**src/rtl/weighted_rr_arbiter.sv**
```systemverilog
// -----------------------------------------------------------------------------
// weighted_rr_arbiter
//
// Weighted round-robin arbiter for N requesters. A winner keeps the grant for
// up to its weight in consecutive cycles (weight 0 counts as 1). While lock is
// high, the current owner keeps the grant for as long as it keeps requesting.
// On release, the next owner is chosen on the same edge, so there is no bubble
// cycle between grants. The search starts just after the released owner.
//
// Ports:
//   clk         rising-edge clock
//   rst         synchronous active-high reset
//   req         [N-1:0]    request vector, bit i = requester i
//   weights     [N*WW-1:0] burst weight of requester i in [i*WW +: WW]
//   lock        extend the current owner's grant while its req stays high
//   grants      [N-1:0]    registered one-hot grant, zero when idle
//   grant_valid registered, equals |grants
//   grant_id    [IW-1:0]   registered owner index, holds last value when idle
// -----------------------------------------------------------------------------
module weighted_rr_arbiter #(
    parameter int N  = 8,
    parameter int WW = 4,
    parameter int IW = $clog2(N)
) (
    input  logic            clk,
    input  logic            rst,
    input  logic [N-1:0]    req,
    input  logic [N*WW-1:0] weights,
    input  logic            lock,
    output logic [N-1:0]    grants,
    output logic            grant_valid,
    output logic [IW-1:0]   grant_id
);

    typedef enum logic {
        S_IDLE  = 1'b0,
        S_GRANT = 1'b1
    } state_t;

    state_t          r_state;
    state_t          w_state_next;
    logic [IW-1:0]   r_ptr;
    logic [IW-1:0]   w_ptr_next;
    logic [WW-1:0]   r_credit;
    logic [WW-1:0]   w_credit_next;
    logic [N-1:0]    r_grants;
    logic [N-1:0]    w_grants_next;
    logic            r_valid;
    logic            w_valid_next;
    logic [IW-1:0]   r_grant_id;
    logic [IW-1:0]   w_grant_id_next;

    // Effective weights: a programmed weight of 0 still buys one cycle.
    logic [WW-1:0]   w_weight_eff [N];

    // Rotated request view: slot k holds req[(start + k) mod N].
    logic [IW-1:0]   w_rot_idx [N];
    logic [N-1:0]    w_rot_req;

    logic [IW-1:0]   w_owner_succ;
    logic [IW-1:0]   w_search_start;
    logic            w_owner_req;
    logic            w_hold;
    logic            w_found;
    logic [IW-1:0]   w_winner;

    genvar gi;

    generate
        for (gi = 0; gi < N; gi++) begin : g_weight
            logic [WW-1:0] w_field;
            assign w_field          = weights[gi*WW +: WW];
            assign w_weight_eff[gi] = (w_field == '0) ? WW'(1) : w_field;
        end
    endgenerate

    // Successor of the current owner, wrapping N-1 -> 0 for any N.
    assign w_owner_succ = (r_grant_id == IW'(N - 1)) ? '0 : r_grant_id + IW'(1);

    // In GRANT the search only matters on release, and then it starts just
    // after the owner, which is also the pointer value being written.
    assign w_search_start = (r_state == S_GRANT) ? w_owner_succ : r_ptr;

    generate
        for (gi = 0; gi < N; gi++) begin : g_rotate
            logic [IW:0] w_sum;
            assign w_sum          = {1'b0, w_search_start} + (IW+1)'(gi);
            assign w_rot_idx[gi]  = (w_sum >= (IW+1)'(N)) ? IW'(w_sum - (IW+1)'(N))
                                                          : w_sum[IW-1:0];
            assign w_rot_req[gi]  = req[w_rot_idx[gi]];
        end
    endgenerate

    // Lowest rotated slot wins. The released owner sits in the last slot,
    // which gives it the lowest priority in its own release search.
    always_comb begin
        w_found  = |w_rot_req;
        w_winner = '0;
        for (int k = N - 1; k >= 0; k--) begin
            if (w_rot_req[k]) begin
                w_winner = w_rot_idx[k];
            end
        end
    end

    assign w_owner_req = req[r_grant_id];
    assign w_hold      = w_owner_req && ((r_credit > WW'(1)) || lock);

    // State register
    always_ff @(posedge clk) begin
        if (rst) begin
            r_state    <= S_IDLE;
            r_ptr      <= '0;
            r_credit   <= '0;
            r_grants   <= '0;
            r_valid    <= 1'b0;
            r_grant_id <= '0;
        end else begin
            r_state    <= w_state_next;
            r_ptr      <= w_ptr_next;
            r_credit   <= w_credit_next;
            r_grants   <= w_grants_next;
            r_valid    <= w_valid_next;
            r_grant_id <= w_grant_id_next;
        end
    end

    // Next-state logic
    always_comb begin
        w_state_next = r_state;
        case (r_state)
            S_IDLE: begin
                if (w_found) begin
                    w_state_next = S_GRANT;
                end
            end
            S_GRANT: begin
                if (!w_hold && !w_found) begin
                    w_state_next = S_IDLE;
                end
            end
            default: w_state_next = S_IDLE;
        endcase
    end

    // Output / datapath logic (feeds the registered outputs)
    always_comb begin
        w_ptr_next      = r_ptr;
        w_credit_next   = r_credit;
        w_grants_next   = r_grants;
        w_valid_next    = r_valid;
        w_grant_id_next = r_grant_id;

        case (r_state)
            S_IDLE: begin
                if (w_found) begin
                    w_grants_next   = {{(N-1){1'b0}}, 1'b1} << w_winner;
                    w_valid_next    = 1'b1;
                    w_grant_id_next = w_winner;
                    w_credit_next   = w_weight_eff[w_winner];
                end else begin
                    w_grants_next = '0;
                    w_valid_next  = 1'b0;
                end
            end
            S_GRANT: begin
                if (w_hold) begin
                    // Lock freezes the credit; otherwise credit > 1 here.
                    if (!lock) begin
                        w_credit_next = r_credit - WW'(1);
                    end
                end else begin
                    w_ptr_next = w_owner_succ;
                    if (w_found) begin
                        w_grants_next   = {{(N-1){1'b0}}, 1'b1} << w_winner;
                        w_valid_next    = 1'b1;
                        w_grant_id_next = w_winner;
                        w_credit_next   = w_weight_eff[w_winner];
                    end else begin
                        w_grants_next = '0;
                        w_valid_next  = 1'b0;
                        w_credit_next = '0;
                    end
                end
            end
            default: begin
                w_grants_next = '0;
                w_valid_next  = 1'b0;
            end
        endcase
    end

    assign grants      = r_grants;
    assign grant_valid = r_valid;
    assign grant_id    = r_grant_id;

endmodule

```
**config.mk**
```make
export PLATFORM = ihp-sg13g2
export DESIGN_NAME = weighted_rr_arbiter
export DESIGN_NICKNAME = d
export VERILOG_FILES = /design/src/rtl/weighted_rr_arbiter.sv
export SDC_FILE = /design/constraint.sdc
export NUM_CORES = 1
export LEC_CHECK = 0
export BUFFER_PORTS_ARGS = -buffer_cell sg13g2_buf_2
export CAP_MARGIN = 20
export CORE_UTILIZATION = 30
export CTS_CLUSTER_DIAMETER = 80
export DETAILED_ROUTE_END_ITERATION = 6
export SLEW_MARGIN = 10
export SYNTH_ARGS = -nofsm -noshare
export SYNTH_HDL_FRONTEND = slang
export SYNTH_SLANG_ARGS = --single-unit
```
**constraint.sdc**
```tcl
create_clock -name clk -period 3.7 [get_ports clk]
set_clock_uncertainty 0.1 [all_clocks]
set_input_delay 0.74 -clock clk [delete_from_list [all_inputs] [get_ports clk]]
set_output_delay 0.74 -clock clk [all_outputs]
set_load 0.05 [all_outputs]
```
==> results of run 1 <==
-- layer usage --
| layer | global-route usage | vias to the layer above | part of all wire |
|---|---|---|---|
| Metal1 | - | 1449 | - |
| Metal2 | 0.125 | 1304 | 0.46 |
| Metal3 | 0.101 | 82 | 0.50 |
| Metal4 | 0.000979 | 0 | 0.034 |
| Metal5 | 0 | - | 0 |
-- state kept, by name, summed over array words and instances, names as in the netlist --
| name | count |
|---|---|
| grant_valid | 1 |
| grant_id | 3 |
| r_ptr | 3 |
| r_credit | 4 |
| r_state | 1 |
| grants | 8 |
-- power groups by stage --
stage          clock, uW  combinational (uW)  sequential, uW
6_report            99.6                1390             445
5_1_grt              110                1510             453
4_1_cts              103                1390             446
3_5_place_dp           0                1380             450
3_3_place_gp           0                1360             449
2_1_floorplan          0                1220             505
-- cells by family after synthesis --
group / Yosys count / share of synthesized area
XOR/XNOR: 5 / 0.0139
other: 1 / 0.00139
flip-flops: 20 / 0.188
AND/OR/NAND/NOR: 169 / 0.304
buffers and inverters: 46 / 0.140
AO/OA/AOI/OAI: 76 / 0.158
multiplexers: 36 / 0.193
-- critical path, cell delays in order (launching register included) --
cell,delay (ns)
dfrbpq_1,0.26
buf_1,0.17
or2_1,0.11
buf_1,0.17
nand2_2,0.21
mux2_1,0.22
mux4_1,0.25
nor2_1,0.08
nand4_1,0.12
nor2b_1,0.10
a221oi_1,0.46
buf_4,0.27
mux4_1,0.24
nand2b_1,0.04
nand4_1,0.08
-- per-stage QoR --
| stage | setup WS, ns | hold slack [ns] | utilization | area [sq um] |
|---|---|---|---|---|
| after global placement | 0.736 | 0.208 | 0.317 | 5350 |
| final | 0.685 | 0.219 | 0.322 | 5420 |
| after detailed placement | 0.608 | 0.210 | 0.317 | 5350 |
| after global routing | 0.463 | 0.239 | 0.322 | 5420 |
| after CTS | 0.713 | 0.221 | 0.322 | 5420 |
| after floorplan | 1.22 | 0.219 | - | 5350 |
-- synthesized netlist by cell type (4+ instances only) --
library cell  number  area, sq um
nand2b_1           7         63.5
nand3_1           19          172
buf_4              7          102
a21oi_1           16          145
buf_8             15          354
nand3b_1           4         50.8
mux4_1            17          648
nor3_1            22          200
nor2_2             4         43.5
nor4_1             5         54.4
a21o_1             5         63.5
nor2b_1            8         72.6
dfrbpq_1          20          980
a22oi_1           14          152
o21ai_1           24          218
inv_1             10         54.4
nand2_1            9         65.3
a221oi_1          14          203
and2_1            17          154
nand4_1            9         98.0
nor2_1            41          298
buf_1              7         50.8
mux2_2             8          160
or3_1              4         50.8
or2_1              4         36.3
mux2_1            11          200
-- path summary, 6_finish.rpt --
check,from,endpoint
worst min register to register,grant_valid$_SDFFE_PP0P_,grant_valid$_SDFFE_PP0P_
worst max register to register,r_state$_SDFF_PP0_,r_credit[3]$_SDFFE_PP0P_
worst max-delay path,r_state$_SDFF_PP0_,r_credit[3]$_SDFFE_PP0P_
worst min-delay path,grant_valid$_SDFFE_PP0P_,grant_valid$_SDFFE_PP0P_
-- final cells by class --
type	count	share of cell area
Clock buffer	5	0.0134
Timing Repair Buffer	78	0.124
Multi-Input combinational cell	286	0.644
Inverter	11	0.0114
Sequential cell	20	0.181
Tie cell	20	0.0268
==> flow_metrics.tcl, run 1 <==
set metrics [dict create \
    status "finished, final reports clean" \
    vias 2835 \
    fin_crit_ns 3.02 \
    worstSetupStartpointType "register" \
    synthToLayoutAreaGrowth_pct 4.08 \
    row_count 34 \
    ir_drop_uv 3320 \
    wl_per_cell_um 28.2 \
    final.setup.tns_ns 0 \
    r2r_setup_slack_ns 0.68 \
    diodes 0 \
    cts_sinks 20 \
    p_sw_frac 0.434 \
    drive_gt1_frac 0.212 \
    grt_pass1_vias 2935 \
    post-cts-setup-buffer-count 0 \
    worst_pin_slew_ns 0.556 \
    grt_antenna_before_repair 0 \
    p_clk_frac 0.051 \
    max_freq_mhz 332 \
    gp_congestion 0.583 \
    wl_metal3_um 5950 \
    wl_metal2_um 5500 \
    synth_cell_types 42 \
    setup_viol 0 \
    grt_pass1_wl_um 18500 \
    ant_nets 0 \
    tap_cells 0 \
    clk_root_buffer_cell "buf_4" \
    critPathKind "register to register" \
    pin_count 55 \
    multi_input_area_sq_um 3490 \
    power.switching_uw 840 \
    rsz0062_at_grt "no" \
    start_util 0.309 \
    final_cell_mix "buf_2 (54), nor2_1 (41), o21ai_1 (24), buf_1 (23), nor3_1 (22)" \
    grt_max_degree 9 \
    avgSynthCellArea_sq_um 14.8 \
    reg2reg_depth 14 \
    worstPathMaxFanout 8 \
    drtIter0Drc 205 \
    cts_inserted_buffers 5 \
    metal4_length_um 405 \
    portBuffers 54 \
    first_pass_iters 4 \
    p_leak_uw 0.736 \
    power_frac_comb 0.719 \
    drc 0 \
    hold-path-cell-count 2 \
    syn_inst 353 \
    pwr-share-seq 0.230 \
    max_cap_violations 0 \
    relSlewSlack 0.778 \
    die_area_sq_um 27800 \
    die-height_um 167 \
    slew_viol_final 0 \
    intPower_uw 1100 \
    cts.clk_slew.worst_paths_ns 0.04 \
    finalPower_uw 1940 \
    crit_required_ns 3.66 \
    core-area_sq_um 16800 \
    synth_warnings 1 \
    clockBufferDepth 2 \
    cts-htree-levels 2 \
    power.density_nw_per_um2 357 \
    viasPerCell 6.75 \
    clock_latency_ns 0.19 \
    num-fill-cells 1125 \
    arrival_ns 2.97 \
    ctsResizeCount 0 \
    netlist_area_sq_um 5210 \
    hold_buffers 0 \
    hold_class "register to register" \
    grt_use_total 0.0561 \
    end_kind "register" \
    seq_area_sq_um 980 \
    fin_crit_sh 0.815 \
    fp.dieW_um 167 \
    hold_violations 0 \
    drt-total-wl_um 11900 \
    synth_ff_type "dfrbpq_1" \
    dp_hpwl_um 9910 \
    drv_fanout 0 \
    dp_cells 415 \
    grt.overflow.total 0 \
    nets 465 \
    ys_ff_latch 20 \
    layout_commonest_cell "buf_2" \
    ys_seq_area_frac 0.188 \
    cts_tree "done" \
    instances_no_fill 420 \
]
(Power assumes the default switching activity.)
==> inputs of run 2 (changes only) <==
Clock period 3.7 ns to 2.9 ns, I/O delays scaled along.
==> run 2 against run 1 <==
Against the previous run: first-iteration DRC count up 7.3%; sequential cell count unchanged; register-to-register slack worse by 0.46 ns; core utilization up 0.23 points; combinational power up 29%; worst setup slack worse by 0.46 ns; critical path depth unchanged; die area unchanged; highest routed layer is now Metal5.
==> flow_metrics.tcl, run 2 (synthesized netlist as in run 1, its figures left out) <==
set metrics [dict create \
    status "finished, final reports clean" \
    fin_crit_sh 0.921 \
    drt-total-wl_um 12200 \
    final_cell_mix "buf_2 (55), nor2_1 (41), buf_1 (27), o21ai_1 (24), nor3_1 (22)" \
    clock_latency_ns 0.19 \
    multi_input_area_sq_um 3490 \
    num-fill-cells 1147 \
    ir_drop_uv 5410 \
    placed_area_sq_um 5370 \
    finalPower_uw 2490 \
    arrival_ns 2.64 \
    grt_antenna_before_repair 0 \
    drc 0 \
    hold_slack_ns 0.216 \
    first_pass_iters 4 \
    gp_congestion 0.583 \
    final_util 0.324 \
    cpPeakStageDelay_ns 0.25 \
    drive_gt1_frac 0.212 \
    core-area_sq_um 16800 \
    worstPathCellList "buf_1, nand2_2, buf_1, nand3_1, and2_1, mux4_1, a221oi_1, nor2b_2, nor3_1, nor2_2, buf_1, mux4_1, nor3_1, nor4_2" \
    drv_fanout 0 \
    fin_crit_ns 2.67 \
    grt.overflow.total 0 \
    seq_area_sq_um 980 \
    clk_root_buffer_cell "buf_4" \
    synthToLayoutAreaGrowth_pct 4.81 \
    die_area_sq_um 27800 \
    max_freq_mhz 374 \
    cts_inserted_buffers 5 \
    hold_class "register to register" \
    critPathKind "register to register" \
    rsz0062_at_grt "no" \
    layout_commonest_cell "buf_2" \
    final.setup.tns_ns 0 \
    crit_required_ns 2.87 \
    grt_pass1_vias 2968 \
    fp.dieW_um 167 \
    die-height_um 167 \
    start_util 0.309 \
    viasPerCell 6.88 \
    p_leak_uw 0.730 \
    grt_max_degree 9 \
    row_count 34 \
    cts_sinks 20 \
    wl_per_cell_um 28.8 \
    diodes 0 \
    cts_tree "done" \
    portBuffers 54 \
    worst_pin_slew_ns 0.380 \
    crit_family "simple AND/OR/NAND/NOR gates" \
    ant_nets 0 \
    relSlewSlack 0.848 \
    grt_pass1_wl_um 19200 \
    cts-htree-levels 2 \
    worstSetupStartpointType "register" \
    pin_count 55 \
    power.density_nw_per_um2 456 \
    drtIter0Drc 220 \
    final_area_sq_um 5460 \
    crit_buf_inv 3 \
    cp_common_cell "buf_1" \
    tap_cells 0 \
    max_cap_violations 0 \
    hold_violations 0 \
    grt_use_total 0.0585 \
    nets 470 \
    end_kind "register" \
    slew_viol_final 0 \
    dp_hpwl_um 10200 \
    cp_slowest_cell "dfrbpq_1" \
    cts.clk_slew.worst_paths_ns 0.04 \
    setup_viol 0 \
    vias 2926 \
    worstPathMaxFanout 7 \
    largest_reg_flops 8 \
    clockBufferDepth 2 \
]
## run 2: cell count changes in the layout (fill, tap and decap cells not counted)
cell	delta
buf_1	+4
buf_2	+1
## run 2: final timing paths
kind / start / endpoint / slack (ns) / cells after the start
max: grant_id[0]$_SDFFE_PP0P_ / r_credit[2]$_SDFFE_PP0P_ / 0.23 / 14
min: grant_valid$_SDFFE_PP0P_ / grant_valid$_SDFFE_PP0P_ / 0.22 / 2
max reg2reg: grant_id[0]$_SDFFE_PP0P_ / r_credit[2]$_SDFFE_PP0P_ / 0.23 / 14
min reg2reg: grant_valid$_SDFFE_PP0P_ / grant_valid$_SDFFE_PP0P_ / 0.22 / 2
## run 2: cell type report
cell class,count,share of cell area
clock buffers,5,0.0133
inverters,11,0.0113
multi-input cells,286,0.639
flip-flops and latches,20,0.180
repair buffers,83,0.130
tie cells,20,0.0266
## run 2: layer usage
metal	share of wire	routed length, um	GRT usage	vias to the layer above
Metal1	-	-	-	1458
Metal2	0.46	5630	0.135	1347
Metal3	0.49	6040	0.102	115
Metal4	0.042	517	0	6
Metal5	0.0020	25	0	-
## run 2: power breakdown
part,internal [uW],total [uW],switching (uW)
sequential,511,568,56.4
combinational,828,1790,967
clock,63.4,125,61.3
total,1400,2490,1080
## run 2: timing repair
item,in CTS,in global routing
resized for setup,0,1
setup buffers,0,2
endpoints found under the hold margin,0,0
hold buffers,0,0
setup endpoints to repair,0,7
## run 2: worst reg2reg max path, stage delays in order (launching register included)
cell	delay (ns)
dfrbpq_1	0.25
buf_1	0.18
nand2_2	0.07
buf_1	0.15
nand3_1	0.26
and2_1	0.15
mux4_1	0.22
a221oi_1	0.17
nor2b_2	0.19
nor3_1	0.10
nor2_2	0.20
buf_1	0.18
mux4_1	0.15
nor3_1	0.12
nor4_2	0.07
## run 2: stage by stage
| step | setup WS [ns] | std cells |
|---|---|---|
| after floorplan | 0.521 | 372 |
| after global placement | 0.280 | 418 |
| after detailed placement | 0.233 | 418 |
| after CTS | 0.194 | 423 |
| after global routing | 0.0334 | 425 |
| final | 0.228 | 425 |
